## src/rtl/riscv_pkg.sv

```systemverilog
// Shared definitions for the RV32I pipeline hazard controller: forwarding
// encodings, load marker, controller FSM states and shadow stage entries.
package riscv_pkg;

  localparam int REG_AW = 5;

  localparam logic [1:0] FWD_REG     = 2'b00;
  localparam logic [1:0] FWD_WB      = 2'b01;
  localparam logic [1:0] FWD_MEM     = 2'b10;
  localparam logic [1:0] RESULT_LOAD = 2'b01;

  typedef enum logic {
    INIT = 1'b0,
    RUN  = 1'b1
  } hz_state_e;

  typedef struct packed {
    logic [REG_AW-1:0] rs1;
    logic [REG_AW-1:0] rs2;
    logic [REG_AW-1:0] rd;
    logic              regwrite;
    logic [1:0]        result_src;
  } stage_ent_t;

  // MEM/WB only need to know which register is written.
  typedef struct packed {
    logic [REG_AW-1:0] rd;
    logic              regwrite;
  } wr_ent_t;

endpackage

```

## src/rtl/hazard_fwd_sel.sv

```systemverilog
// EX operand forwarding select for one source register; MEM beats WB and
// writes to x0 never forward.
module hazard_fwd_sel
  import riscv_pkg::*;
#(
  parameter int AW = REG_AW
) (
  input  logic [AW-1:0] i_rs_e,
  input  logic [AW-1:0] i_rd_m,
  input  logic          i_regwrite_m,
  input  logic [AW-1:0] i_rd_w,
  input  logic          i_regwrite_w,
  output logic [1:0]    o_sel
);

  logic w_hit_m;
  logic w_hit_w;

  assign w_hit_m = i_regwrite_m && (i_rd_m != {AW{1'b0}}) && (i_rd_m == i_rs_e);
  assign w_hit_w = i_regwrite_w && (i_rd_w != {AW{1'b0}}) && (i_rd_w == i_rs_e);

  // Priority select between MEM, WB and the register file.
  always_comb begin
    o_sel = FWD_REG;
    if (w_hit_m) begin
      o_sel = FWD_MEM;
    end else if (w_hit_w) begin
      o_sel = FWD_WB;
    end else begin
      o_sel = FWD_REG;
    end
  end

endmodule

```

## src/rtl/pipeline_hazard_ctrl.sv

```systemverilog
// Central stall/flush/forwarding controller for the 5-stage RV32I pipeline.
// Optional event counters are enabled with the HAZARD_PERF_EN macro.
module pipeline_hazard_ctrl
  import riscv_pkg::*;
#(
  parameter int REG_AW     = riscv_pkg::REG_AW,
  parameter int INIT_FLUSH = 2
) (
  input  logic              clk,
  input  logic              reset,
  input  logic [REG_AW-1:0] rs1_d,
  input  logic [REG_AW-1:0] rs2_d,
  input  logic [REG_AW-1:0] rd_d,
  input  logic              regwrite_d,
  input  logic [1:0]        result_src_d,
  input  logic              pc_src_e,
  output logic              stall_f,
  output logic              stall_d,
  output logic              flush_d,
  output logic              flush_e,
  output logic [1:0]        forward_a_e,
  output logic [1:0]        forward_b_e,
  output logic              busy
`ifdef HAZARD_PERF_EN
  ,
  output logic [31:0]       stall_cnt,
  output logic [31:0]       flush_cnt
`endif
);

  localparam logic [3:0] INIT_LOAD = 4'(INIT_FLUSH - 1);

  hz_state_e  r_state;
  hz_state_e  w_state_nxt;
  logic [3:0] r_cnt;
  logic [3:0] w_cnt_nxt;
  stage_ent_t r_e;
  wr_ent_t    r_m;
  wr_ent_t    r_w;
  logic       w_lwstall;

  // Controller state and post-reset flush countdown.
  always_ff @(posedge clk or posedge reset) begin
    if (reset) begin
      r_state <= INIT;
      r_cnt   <= INIT_LOAD;
    end else begin
      r_state <= w_state_nxt;
      r_cnt   <= w_cnt_nxt;
    end
  end

  // Next state: leave INIT on the edge where the countdown reaches zero.
  always_comb begin
    w_state_nxt = r_state;
    w_cnt_nxt   = r_cnt;
    case (r_state)
      INIT: begin
        if (r_cnt == 4'd0) begin
          w_state_nxt = RUN;
        end else begin
          w_cnt_nxt = r_cnt - 4'd1;
        end
      end
      RUN: begin
        w_state_nxt = RUN;
      end
      default: begin
        w_state_nxt = INIT;
        w_cnt_nxt   = INIT_LOAD;
      end
    endcase
  end

  assign w_lwstall = (r_state == RUN) && (r_e.result_src == RESULT_LOAD) && r_e.regwrite &&
                     (r_e.rd != {REG_AW{1'b0}}) && ((r_e.rd == rs1_d) || (r_e.rd == rs2_d));

  // Stall/flush outputs; a taken branch overrides a load-use stall.
  always_comb begin
    stall_f = 1'b0;
    stall_d = 1'b0;
    flush_d = 1'b1;
    flush_e = 1'b1;
    busy    = 1'b1;
    case (r_state)
      INIT: begin
        busy = 1'b1;
      end
      RUN: begin
        busy    = 1'b0;
        stall_f = w_lwstall && !pc_src_e;
        stall_d = w_lwstall && !pc_src_e;
        flush_d = pc_src_e;
        flush_e = w_lwstall || pc_src_e;
      end
      default: begin
        busy = 1'b1;
      end
    endcase
  end

  // Shadow copies of the instructions in EX, MEM and WB.
  always_ff @(posedge clk or posedge reset) begin
    if (reset) begin
      r_e <= {$bits(stage_ent_t){1'b0}};
      r_m <= {$bits(wr_ent_t){1'b0}};
      r_w <= {$bits(wr_ent_t){1'b0}};
    end else begin
      if (flush_e) begin
        r_e <= {$bits(stage_ent_t){1'b0}};
      end else begin
        r_e <= '{rs1: rs1_d, rs2: rs2_d, rd: rd_d, regwrite: regwrite_d, result_src: result_src_d};
      end
      r_m <= '{rd: r_e.rd, regwrite: r_e.regwrite};
      r_w <= r_m;
    end
  end

  hazard_fwd_sel #(.AW(REG_AW)) u_fwd_a (
    .i_rs_e       (r_e.rs1),
    .i_rd_m       (r_m.rd),
    .i_regwrite_m (r_m.regwrite),
    .i_rd_w       (r_w.rd),
    .i_regwrite_w (r_w.regwrite),
    .o_sel        (forward_a_e)
  );

  hazard_fwd_sel #(.AW(REG_AW)) u_fwd_b (
    .i_rs_e       (r_e.rs2),
    .i_rd_m       (r_m.rd),
    .i_regwrite_m (r_m.regwrite),
    .i_rd_w       (r_w.rd),
    .i_regwrite_w (r_w.regwrite),
    .o_sel        (forward_b_e)
  );

`ifdef HAZARD_PERF_EN
  // Event counters, frozen while the post-reset flush is running.
  always_ff @(posedge clk or posedge reset) begin
    if (reset) begin
      stall_cnt <= 32'd0;
      flush_cnt <= 32'd0;
    end else begin
      if ((r_state == RUN) && stall_d) begin
        stall_cnt <= stall_cnt + 32'd1;
      end else begin
        stall_cnt <= stall_cnt;
      end
      if ((r_state == RUN) && pc_src_e) begin
        flush_cnt <= flush_cnt + 32'd1;
      end else begin
        flush_cnt <= flush_cnt;
      end
    end
  end
`else
  // Default build carries no event counters.
`endif

endmodule

```

## config.mk

```make
export PLATFORM = asap7
export DESIGN_NAME = pipeline_hazard_ctrl
export DESIGN_NICKNAME = d
export VERILOG_FILES = /design/src/rtl/riscv_pkg.sv /design/src/rtl/hazard_fwd_sel.sv /design/src/rtl/pipeline_hazard_ctrl.sv
export SDC_FILE = /design/constraint.sdc
export NUM_CORES = 1
export LEC_CHECK = 0
export BUFFER_PORTS_ARGS = -buffer_cell BUFx4_ASAP7_75t_R
export CAP_MARGIN = 20
export CORE_ASPECT_RATIO = 0.5
export CORE_UTILIZATION = 55
export CORNER = TC
export DETAILED_ROUTE_END_ITERATION = 16
export PLACE_DENSITY = 0.88
export SYNTH_ARGS = -nofsm -noshare
export SYNTH_HDL_FRONTEND = slang
export SYNTH_SLANG_ARGS = --single-unit
```

## constraint.sdc

```tcl
# times in ps, capacitances in fF
create_clock -name clk -period 321 [get_ports clk]
set_clock_uncertainty 10 [all_clocks]
set_input_delay 32.1 -clock clk [delete_from_list [all_inputs] [get_ports clk]]
set_output_delay 32.1 -clock clk [all_outputs]
set_load 0.5 [all_outputs]
```

Yosys cells after proc, flatten, opt, wreduce, memory -nomap -nowiden
Cells that the tools add are included.
{"block": "totals", "inputBits": 21, "wordCells": 51, "out_inout_bits": 9, "ff_bits": 35}
{"block": "op_classes", "bitwise": 2, "n_addsub": 1, "n_eq_ne": 7, "n_mux": 11, "n_reduce_logical": 19}
{"op": "$eq 5x5->1", "n": 6}
{"op": "$mux 18", "n": 1}
{"op": "$reduce_bool 5->1", "n": 3}
{"op": "$logic_and 1x1->1", "n": 11}
{"op": "$mux 1", "n": 6}
{"op": "$logic_not 4->1", "n": 1}
{"op": "$mux 2", "n": 2}
{"op": "$pmux 1 s2", "n": 2}
{"op": "$sub 4x1->4 const B", "n": 1}
{"op": "$eq 2x1->1 const B", "n": 1}
{"op": "$logic_or 1x1->1", "n": 2}
{"op": "$not 1->1", "n": 2}
{"op": "$reduce_and 2->1", "n": 1}
{"op": "$logic_not 1->1", "n": 1}

Depth between registers and ports, before layout
Gate-level depths: netlist of run 1.
{"block": "depth", "depth_word": 8, "depth_mapped": 6}

Hierarchy
From an unflattened synthesis of run 1, not the netlist that was laid out.
{"block": "unflattened", "hier_cells": 165, "area_unflattened_um2": 26.317}
{"mod": "pipeline_hazard_ctrl", "instances": 1, "area_each_um2": 20.689, "cells_each": 121, "seq_area_each_um2": 13.268}
{"mod": "hazard_fwd_sel", "instances": 2, "area_each_um2": 2.814, "cells_each": 22, "seq_area_each_um2": 0.000}

Worst setup path before layout of run 1
Ideal clock, no wire load.
{"block": "synth_timing", "path_type": "register -> output", "from": "register r_e[6] (netlist name)", "to": "output port stall_f", "required_time_ps": 278.9, "arrival_ps": 232.3, "stages_incl_launch_ff": 7, "slack_ps": 46.6, "path_buffers": 2, "cell_sequence": "DFFASRHQNx1 -> XNOR2x2 -> OR5x1 -> AO21x2 -> BUFx6f -> NOR2x1 -> BUFx2"}
{"block": "synth_between", "elab_chain_len": 5, "elab_cells_between_ends": 8, "classes_between": "2 x eq/ne; 1 x mux; 5 x reduce/logical"}
{"item": "start: declaration", "line_no": "pipeline_hazard_ctrl.sv:37", "source": "stage_ent_t r_e;"}
{"item": "start signal: assignment", "line_no": "pipeline_hazard_ctrl.sv:105", "source": "r_e <= {$bits(stage_ent_t){1'b0}};"}
{"item": "start signal: assignment", "line_no": "pipeline_hazard_ctrl.sv:110", "source": "r_e <= {$bits(stage_ent_t){1'b0}};"}
{"item": "start signal: assignment", "line_no": "pipeline_hazard_ctrl.sv:112", "source": "r_e <= '{rs1: rs1_d, rs2: rs2_d, rd: rd_d, regwrite: regwrite_d, result_src: result_src_d};"}
{"item": "$eq 5x5->1 / $reduce_bool 5->1 (equally long branches)", "line_no": "pipeline_hazard_ctrl.sv:76", "source": "(r_e.rd != {REG_AW{1'b0}}) && ((r_e.rd == rs1_d) || (r_e.rd == rs2_d));"}
{"item": "$logic_or 1x1->1 / $logic_and 1x1->1 (equally long branches)", "line_no": "pipeline_hazard_ctrl.sv:76, pipeline_hazard_ctrl.sv:75"}
{"item": "$logic_and 1x1->1 *", "line_no": "pipeline_hazard_ctrl.sv:76"}
{"item": "$logic_and 1x1->1 *"}
{"item": "$mux 1 *"}
{"item": "end: declaration", "line_no": "pipeline_hazard_ctrl.sv:17", "source": "output logic stall_f,"}
Every way passes the cells marked *; elsewhere a longest branch is shown, timed or not.

Worst setup path after layout of run 1
{"block": "layout_timing", "from": "register r_e[6] (netlist name)", "to": "output port stall_d"}
{"block": "layout_between", "elab_chain_len": 5, "elab_cells_between_ends": 8, "classes_between": "2 x eq/ne; 1 x mux; 5 x reduce/logical"}
{"item": "$eq 5x5->1 / $reduce_bool 5->1 (equally long branches)", "line_no": "pipeline_hazard_ctrl.sv:76"}
{"item": "$logic_or 1x1->1 / $logic_and 1x1->1 (equally long branches)", "line_no": "pipeline_hazard_ctrl.sv:76, pipeline_hazard_ctrl.sv:75"}
{"item": "$logic_and 1x1->1 *", "line_no": "pipeline_hazard_ctrl.sv:76"}
{"item": "$logic_and 1x1->1 *", "line_no": "pipeline_hazard_ctrl.sv:92", "source": "stall_d = w_lwstall && !pc_src_e;"}
{"item": "$mux 1 *", "line_no": "pipeline_hazard_ctrl.sv:85", "source": "case (r_state)"}
{"item": "end: declaration", "line_no": "pipeline_hazard_ctrl.sv:18", "source": "output logic stall_d,"}
Marks and branches as above.

==> results_dict.tcl, run 1 <==
set metrics [dict create \
    maxCapViolCount 0 \
    overflow 0 \
    hold_viol 0 \
    ys_seq_area_frac 0.530 \
    clock_latency_ps 53 \
    vias 1573 \
    syn-cell-area_um2 25.0 \
    num_rows 17 \
    initial_utilization 0.574 \
    cp.arrival_ps 295 \
    hold_start "rd_d[1]" \
    finalCritPeriodShare 1.05 \
    dieHeight_um 6.77 \
    start_kind "flop" \
    wl_m4_um 39 \
    cts_made_buffers 5 \
    hp-class "in2reg" \
    m2Wirelength_um 146 \
    yosysWarnings 1 \
    finalSetupViolCount 3 \
    clkSinkCount 35 \
    hold_ws_ps 4.48 \
    layout-drive-gt1-share 0.511 \
    routed_wl_um 456 \
    fin_nets 253 \
    ys_top_cells_by_area "DFFASRHQNx1 53%, XNOR2x2 19%, AND3x2 7.3%, INVx1 3.0%, AND5x1 2.3%" \
    max-slew-margin-rel 0.635 \
    grt_pass1_vias 1564 \
    final_area_um2 32.6 \
    slew_violations 0 \
    nFillCells 165 \
    ir_worst_vdd_mv 2.37 \
    area_growth_pct 30.3 \
    maxUsedRoutingLayer "M5" \
    port_buffers 29 \
    syn_avg_cell_area_um2 0.175 \
    ant_nets 0 \
    final.min_clock_period_ps 338 \
    ff_latch_area_um2 13.3 \
    antenna_cells 0 \
    reg2reg_depth 6 \
    via_per_inst 5.89 \
    yosys_register_bits 35 \
    gp_congestion 0.507 \
    layout.cells.non_filler 267 \
    place_area_um2 30.0 \
    crit_path_max_fanout 4 \
    cts-root-buf "BUFx2" \
    grt_first_pass_wirelength_um 727 \
    tightest_slew_ps 117 \
    fmax_mhz 2960 \
    p_per_area_mw_per_mm2 6900 \
    clkTransAtPathRegs_ps 32 \
    finalPower_uw 225 \
    drc 0 \
    yosysTopAreaCell "DFFASRHQNx1" \
    timing.rr.start "r_e[6]$_DFF_PP0_" \
    rsz0062_at_grt "yes" \
    final.setup.worst_slack_ps -16.5 \
    cts_tree "built" \
    crit_path_end_kind "output port" \
    io-pin-count 30 \
    dieArea_um2 78.1 \
    placedCellCount 235 \
    ys_types 22 \
    dp_hpwl_um 320 \
    cts_buffer_depth 2 \
    die_x_um 11.5 \
    synth_top_area_share 0.530 \
    drt-initial-drc-count 48 \
    hold_depth 3 \
    drtPass1Iterations 3 \
    p_leak_uw 0.0225 \
    failed_checks "negative setup slack" \
    required_ps 279 \
    crit_type "reg2out" \
    multiInputGateArea_um2 10.2 \
    wl_m3_um 249 \
    wire_per_inst_um 1.71 \
    grt.total_usage 0.0758 \
    grt_max_degree 23 \
    status "complete, but fails checks" \
    h-tree-depth 2 \
    crit_start "r_e[6]$_DFF_PP0_" \
    final_core_util 0.748 \
    postSynthCellCount 143 \
    core_um2 43.6 \
]
-- cells in the final DEF, fill, tap and decap left out, types with 2 or more instances in the layout --
cell type    synthesis  routed
AND5x1               5       5
BUFx4f               0       2
AND3x2              18      18
XNOR2x2             29      29
NAND2x1              3       3
NOR2x1               5       5
BUFx4                0      26
AND4x1               3       3
INVx1               17      17
AND2x2               4       4
BUFx2                6      25
OR5x1                3       3
BUFx3                0       8
AOI21x1              3       3
TIEHIx1              1      35
AND3x1               2       2
DFFASRHQNx1         35      35
-- registers in the layout, indices dropped and copies added, names as in the netlist --
signal	cells
r_cnt	4
r_state	1
r_e	18
r_w	6
r_m	6
-- final cells by class --
type,count,area share
tie,35,0.0469
clock buffer,7,0.0197
sequential,35,0.407
tap,34,0.0304
clock inverter,1,0.00268
inverter,17,0.0228
timing repair buffer,56,0.157
multi-input combinational,82,0.314
-- where the power goes --
group          total, µW  leakage, µW  switching, µW  internal, µW
Sequential          99.3      0.00562           6.28          93.1
Combinational       48.9       0.0161           18.1          30.8
Clock               77.0     0.000819           43.6          33.4
-- critical path, stage by stage (launching register included) --
cell and delay (ps):
DFFASRHQNx1 78, XNOR2x2 42, OR5x1 48, AO21x2 35, NOR2x1 20, BUFx4f 20
-- metrics by stage --
| step | setup WS (ps) | setup TNS [ps] |
|---|---|---|
| final | -16.5 | -44.2 |
| after detailed placement | 41.0 | 0 |
| after global placement | 46.1 | 0 |
| after global routing | -25.5 | -69.5 |
| after floorplan | 46.6 | 0 |
| after CTS | -11.1 | -26.9 |
-- routing by layer --
metal | vias to the layer above | track usage
M1 | 599 | -
M2 | 839 | 0.135
M5 | 0 | 0.0241
M7 | - | 0
M4 | 22 | 0.0310
M6 | 0 | 0
M3 | 113 | 0.178
-- path summary, 6_finish.rpt --
kind                                              to  slack (ps)
min in group asynchronous       r_cnt[2]$_DFFE_PP0P_          13
worst min-delay path                r_e[4]$_DFF_PP0_           4
worst max-delay path                         stall_d         -17
worst min register to register      r_w[0]$_DFF_PP0_          37
max in group asynchronous          r_e[14]$_DFF_PP0_         196
worst max register to register     r_e[14]$_DFF_PP0_          29
-- cell usage after synthesis, drive strengths merged --
master	number
OAI21	1
NAND2	4
AND4	3
INV	17
AO21	1
OR2	1
AND3	20
OR5	3
AOI21	3
DFFASRHQN	35
XNOR2	30
NAND3	1
BUF	8
NOR2	5
AND2	4
XOR2	1
TIEHI	1
AND5	5
-- cells by family after synthesis --
kind of cell	synth area share
xor+xnor	0.199
compound gates	0.0227
simple gates	0.188
buf+inv	0.0588
other cells	0.00175
flops	0.530
-- repair_timing --
| item | CTS | global route |
|---|---|---|
| endpoints found under the hold margin | 30 | 0 |
| pin swaps | 5 | 1 |
| endpoints found under the setup margin | 3 | 4 |
| setup buffers | 1 | 4 |
| gates cloned | 0 | 0 |
| gates resized for setup | 4 | 0 |
| hold buffers | 19 | 0 |
Power figures use the tool's default switching activity.
==> run 2: changes to the inputs <==
GPL_TIMING_DRIVEN = 0   (was default)
REMOVE_ABC_BUFFERS = 1   (was default)
==> run 2 against run 1 <==
- the run still ends with negative setup slack unresolved
- clock-buffer cell count decreased by 1
- largest cell class unchanged
- critical path depth did not move
- via count fell by 3.1%
- sequential power about the same
- sequential share of layout area up 0.65 points
==> results_dict.tcl, run 2 (synthesized netlist as in run 1, its figures left out) <==
set metrics [dict create \
    port_buffers 29 \
    core_um2 43.6 \
    finalCritPeriodShare 1.06 \
    p_per_area_mw_per_mm2 6610 \
    cts_buffer_depth 2 \
    final_area_um2 32.1 \
    hold_depth 3 \
    routed_wl_um 411 \
    worstReg2RegEnd "r_e[3]$_DFF_PP0_" \
    cts_tree "built" \
    largestRegisters "r_e (18), r_m (6), r_w (6)" \
    cts_made_buffers 5 \
    crit_path_max_fanout 4 \
    m2Wirelength_um 130 \
    dp_hpwl_um 290 \
    initial_utilization 0.574 \
    placedCellCount 232 \
    finalSetupViolCount 3 \
    p_leak_uw 0.0215 \
    start_kind "flop" \
    cts-root-buf "BUFx2" \
    maxCapViolCount 0 \
    fmax_mhz 2930 \
    nFillCells 163 \
    timing.rr.start "r_e[6]$_DFF_PP0_" \
    vias 1524 \
    grt_pass1_vias 1539 \
    num_rows 17 \
    grt_max_degree 36 \
    clock_latency_ps 54 \
    drtPass1Iterations 4 \
    ir_worst_vdd_mv 2.18 \
    critical-path-slowest-cell "DFFASRHQNx1" \
    hp-class "in2reg" \
    dieHeight_um 6.77 \
    dieArea_um2 78.1 \
    final_core_util 0.736 \
    reg2reg_depth 5 \
    place_area_um2 29.7 \
    cp_cell_sequence "XNOR2x2 -> OR5x1 -> AO21x2 -> NOR2x1 -> BUFx4f" \
    ant_nets 0 \
    clkTransAtPathRegs_ps 38 \
    antenna_cells 0 \
    finalPower_uw 212 \
    layout.cells.non_filler 262 \
    max-slew-margin-rel 0.129 \
    via_per_inst 5.82 \
    slew_violations 0 \
    whs_endpoint "r_e[9]$_DFF_PP0_" \
    crit_type "reg2out" \
    layout-drive-gt1-share 0.500 \
    wire_per_inst_um 1.57 \
    mostFrequentLayoutCells "35 x DFFASRHQNx1, 35 x TIEHIx1, 29 x XNOR2x2, 26 x BUFx4, 24 x BUFx2" \
    drc 0 \
    die_x_um 11.5 \
    wl_m3_um 222 \
    gp_congestion 0.546 \
    r2r_slack_ps 50 \
    io-pin-count 30 \
    h-tree-depth 2 \
    hold_viol 0 \
    fin_nets 248 \
    status "complete, but fails checks" \
    cpPeakStageDelay_ps 77 \
    crit_path_end_kind "output port" \
    required_ps 279 \
    top_register "r_e" \
    largest_reg_flops 18 \
    crit_start "r_e[6]$_DFF_PP0_" \
    grt.total_usage 0.0709 \
    wl_m4_um 40 \
    final.setup.worst_slack_ps -20.8 \
    grt_first_pass_wirelength_um 685 \
    rsz0062_at_grt "yes" \
    failed_checks "negative setup slack" \
    area_growth_pct 28.3 \
    tightest_slew_ps 279 \
    overflow 0 \
    drt-initial-drc-count 22 \
    final.min_clock_period_ps 342 \
    clkSinkCount 35 \
    cp.arrival_ps 300 \
    hold_start "rs2_d[1]" \
]
run 2: cell count changes in the layout (fill, tap and decap cells not counted), sizes merged:
cell,change
BUF,-7
AO21,+1
INV,+1
run 2: cell type report:
class	instances	area [µm²]	area share
Sequential cell	35	13.3	0.413
Multi-Input combinational cell	83	10.4	0.324
Timing Repair Buffer	50	4.61	0.143
Tie cell	35	1.53	0.0477
Tap cell	34	0.991	0.0309
Inverter	17	0.744	0.0232
Clock buffer	6	0.437	0.0136
Clock inverter	2	0.146	0.00454
run 2: repair_timing:
item,in CTS,in global routing
endpoints found under the setup margin,4,3
hold buffers,18,0
endpoints found under the hold margin,18,0
resized for setup,3,2
pin swaps,3,4
setup buffers,1,2
gates cloned,1,0
run 2: how the worst max path moves through the flow:
stage	to	cells past startpoint
6_report	stall_f	5
5_1_grt	stall_d	5
4_1_cts	stall_f	5
3_5_place_dp	stall_f	5
3_3_place_gp	stall_d	5
2_1_floorplan	stall_d	4
run 2: worst max-delay path: cells and delay by family (launching register included):
| kind | cells | cell delay (ps) |
|---|---|---|
| compound gates | 1 | 37 |
| xor+xnor | 1 | 41 |
| buf+inv | 1 | 21 |
| flops | 1 | 77 |
| simple gates | 2 | 71 |
run 2: stage by stage:
step	TNS, ps	setup WS, ps	hold slack [ps]
4_1_cts	-47.3	-18.4	4.25
3_3_place_gp	0	20.9	40.7
5_1_grt	-73.5	-27.1	0.397
3_5_place_dp	0	16.7	43.2
6_report	-55.2	-20.8	2.33
2_1_floorplan	0	61.1	25.0
run 2: layer usage:
layer,vias to the layer above,global-route usage,part of all wire
M1,591,-,-
M7,-,0,0
M5,0,0.0270,0.044
M3,97,0.164,0.54
M2,811,0.129,0.32
M6,0,0,0
M4,25,0.0259,0.097
run 2: power breakdown:
| group | internal [µW] | switching (µW) | leakage, µW |
|---|---|---|---|
| Sequential | 93.1 | 6.31 | 0.00562 |
| Clock | 21.5 | 43.8 | 0.000563 |
| Combinational | 30.2 | 17.3 | 0.0153 |
==> run 3: changes to the inputs <==
CORE_UTILIZATION = 57   (was 55)
PLACE_DENSITY = 0.9   (was 0.88)
SYNTH_HIERARCHICAL = 1   (was default)
SYNTH_MINIMUM_KEEP_SIZE = 0   (was default)
==> run 3 against run 2 <==
- the run still ends with negative setup slack unresolved
- design area increased by 5.9%
- global-route usage increased by 0.53 points
- worst setup slack improved by 0.13 ps
- sequential share of layout area decreased by 2.3 points
- flip-flop and latch count unchanged
- worst hold slack improved by 1.7 ps
- non-clock buffer count increased by 3
- sequential power decreased by 3.3%
- cell count increased by 9.9%
- combinational power increased by 12%
- wire length increased by 7.8%
- die area increased by 1.1%
- largest power group unchanged
==> results_dict.tcl, run 3 <==
set metrics [dict create \
    maxCapViolCount 0 \
    port_buffers 29 \
    drtPass1Iterations 4 \
    cts_tree "built" \
    postSynthCellCount 165 \
    num_rows 17 \
    clkSinkCount 35 \
    cp.arrival_ps 300 \
    max-slew-margin-rel 0.132 \
    nFillCells 169 \
    die_x_um 11.6 \
    start_kind "flop" \
    core_um2 43.9 \
    ir_worst_vdd_mv 2.35 \
    crit_type "reg2out" \
    finalCritPeriodShare 1.06 \
    crit_path_max_fanout 4 \
    final.setup.worst_slack_ps -20.7 \
    status "complete, but fails checks" \
    layout-drive-gt1-share 0.449 \
    rsz0062_at_grt "yes" \
    vias 1656 \
    hp-class "in2reg" \
    ys_async_sr_fraction 1.00 \
    grt_first_pass_wirelength_um 731 \
    ys_seq_area_frac 0.504 \
    drt-initial-drc-count 21 \
    io-pin-count 30 \
    tightest_slew_ps 278 \
    via_per_inst 5.75 \
    ys_top_cells_by_area "DFFASRHQNx1 50%, XNOR2x2 13%, AND3x2 7.0%, INVx1 6.1%, XNOR2x1 4.0%" \
    dp_hpwl_um 301 \
    finalSetupViolCount 3 \
    ant_nets 0 \
    overflow 0 \
    synth_ff_type "DFFASRHQNx1" \
    grt_max_degree 36 \
    multiInputGateArea_um2 10.9 \
    wire_per_inst_um 1.54 \
    dieArea_um2 79.0 \
    hold_viol 0 \
    cts_made_buffers 5 \
    mostFrequentLayoutCells "35 x DFFASRHQNx1, 35 x TIEHIx1, 34 x INVx1, 24 x BUFx2, 24 x BUFx4" \
    clkTransAtPathRegs_ps 36 \
    p_per_area_mw_per_mm2 6640 \
    syn_avg_cell_area_um2 0.159 \
    grt.total_usage 0.0762 \
    yosysMostFrequentCell "INVx1" \
    largest_reg_flops 18 \
    dp_slack_ps 14.1 \
    p_leak_uw 0.0240 \
    cp_cell_sequence "XNOR2x2 -> OR5x1 -> AO21x2 -> NOR2x2 -> BUFx6f" \
    yosys_register_bits 35 \
    antenna_cells 0 \
    cts_buffer_depth 2 \
    cts-root-buf "BUFx2" \
    ff_latch_area_um2 13.3 \
    area_growth_pct 29.3 \
    gp_congestion 0.538 \
    clock_latency_ps 53 \
    final.min_clock_period_ps 342 \
    slew_violations 0 \
    dieHeight_um 6.81 \
    yosysTopAreaCell "DFFASRHQNx1" \
    yosysWarnings 34 \
    h-tree-depth 2 \
    final_core_util 0.775 \
    top_register "r_e" \
    syn-cell-area_um2 26.3 \
    required_ps 279 \
    routed_wl_um 443 \
    initial_utilization 0.600 \
    largestRegisters "r_e (18), r_m (6), r_w (6)" \
    grt_pass1_vias 1671 \
    crit_path_end_kind "output port" \
    synth_commonest_cells "37 x INVx1, 35 x DFFASRHQNx1, 22 x XNOR2x2" \
    critical-path-slowest-cell "DFFASRHQNx1" \
    ys_types 23 \
    synth_top_area_share 0.504 \
    fmax_mhz 2930 \
    drc 0 \
    failed_checks "negative setup slack" \
    cpPeakStageDelay_ps 76 \
    fin_nets 274 \
]
## run 3: cell types whose count changed after synthesis, sizes merged, moves of 2 or more
cell	before	now
AND3	20	22
AND4	3	1
AO21	1	5
AOI21	3	1
INV	17	37
NOR2	5	7
OR4	0	4
XNOR2	30	28
## run 3: final timing paths
| kind | endpoint | slack, ps | startpoint | depth (start not counted) |
|---|---|---|---|---|
| min in group asynchronous | r_e[10]$_DFF_PP0_ | 42 | reset | 2 |
| worst min register to register | r_w[0]$_DFF_PP0_ | 40 | r_m[0]$_DFF_PP0_ | 1 |
| worst max register to register | r_e[0]$_DFF_PP0_ | 28 | r_e[3]$_DFF_PP0_ | 6 |
| max in group asynchronous | r_cnt[0]$_DFFE_PP1P_ | 151 | reset | 2 |
| worst min-delay path | r_e[12]$_DFF_PP0_ | 4 | rs2_d[4] | 3 |
| worst max-delay path | stall_f | -21 | r_e[5]$_DFF_PP0_ | 5 |
## run 3: metal layers
metal  global-route usage  wire length [µm]  up-vias
M7                      0                 0        -
M1                      -                 -      647
M6                      0                 0        0
M4                 0.0257                42       20
M5                 0.0284                17        0
M3                  0.176               246      111
M2                  0.143               136      878
## run 3: kinds of logic after synthesis
family,count (synthesis),synth area share
xor+xnor,28,0.174
other cells,1,0.00166
compound gates,7,0.0260
buf+inv,44,0.0864
simple gates,50,0.208
flops,35,0.504
## run 3: critical path, delay by kind of cell (launching register included)
family | cells | cell delay [ps]
buffers and inverters | 1 | 19
AO/OA/AOI/OAI | 1 | 40
AND/OR/NAND/NOR | 2 | 70
XOR/XNOR | 1 | 41
flip-flops | 1 | 76
## run 3: area by class of cell
type	instances	area share
clock buffers	7	0.0189
clock inverters	1	0.00257
inverters	37	0.0489
multi-input cells	86	0.320
flip-flops and latches	35	0.390
well taps	34	0.0291
tie cells	35	0.0450
repair buffers	53	0.146
## run 3: repair_timing
action                                 4_1_cts  5_1_grt
resized for setup                            9        3
endpoints found under the hold margin       18        0
setup buffers                                3        3
setup endpoints to repair                    5        5
hold buffers                                18        0
pin swaps                                    5       12
gates cloned                                 1        0
## run 3: stage by stage
step | cell area [µm²] | setup TNS [ps] | power, µW | instances | hold WS [ps]
2_1_floorplan | 27.1 | 0 | 134 | 192 | 25.0
3_3_place_gp | 31.1 | 0 | 145 | 255 | 41.1
3_5_place_dp | 31.1 | 0 | 146 | 255 | 41.7
4_1_cts | 33.7 | -55.1 | 224 | 285 | 3.52
5_1_grt | 34.0 | -87.4 | 232 | 288 | 1.62
6_report | 34.0 | -61.6 | 226 | 288 | 3.98
## run 3: power breakdown
part / leakage, µW / switching (µW) / total [µW] / internal, µW
Sequential: 0.00562 / 2.98 / 96.1 / 93.1
Combinational: 0.0176 / 23.3 / 53.0 / 29.7
Clock: 0.000819 / 43.4 / 76.8 / 33.4
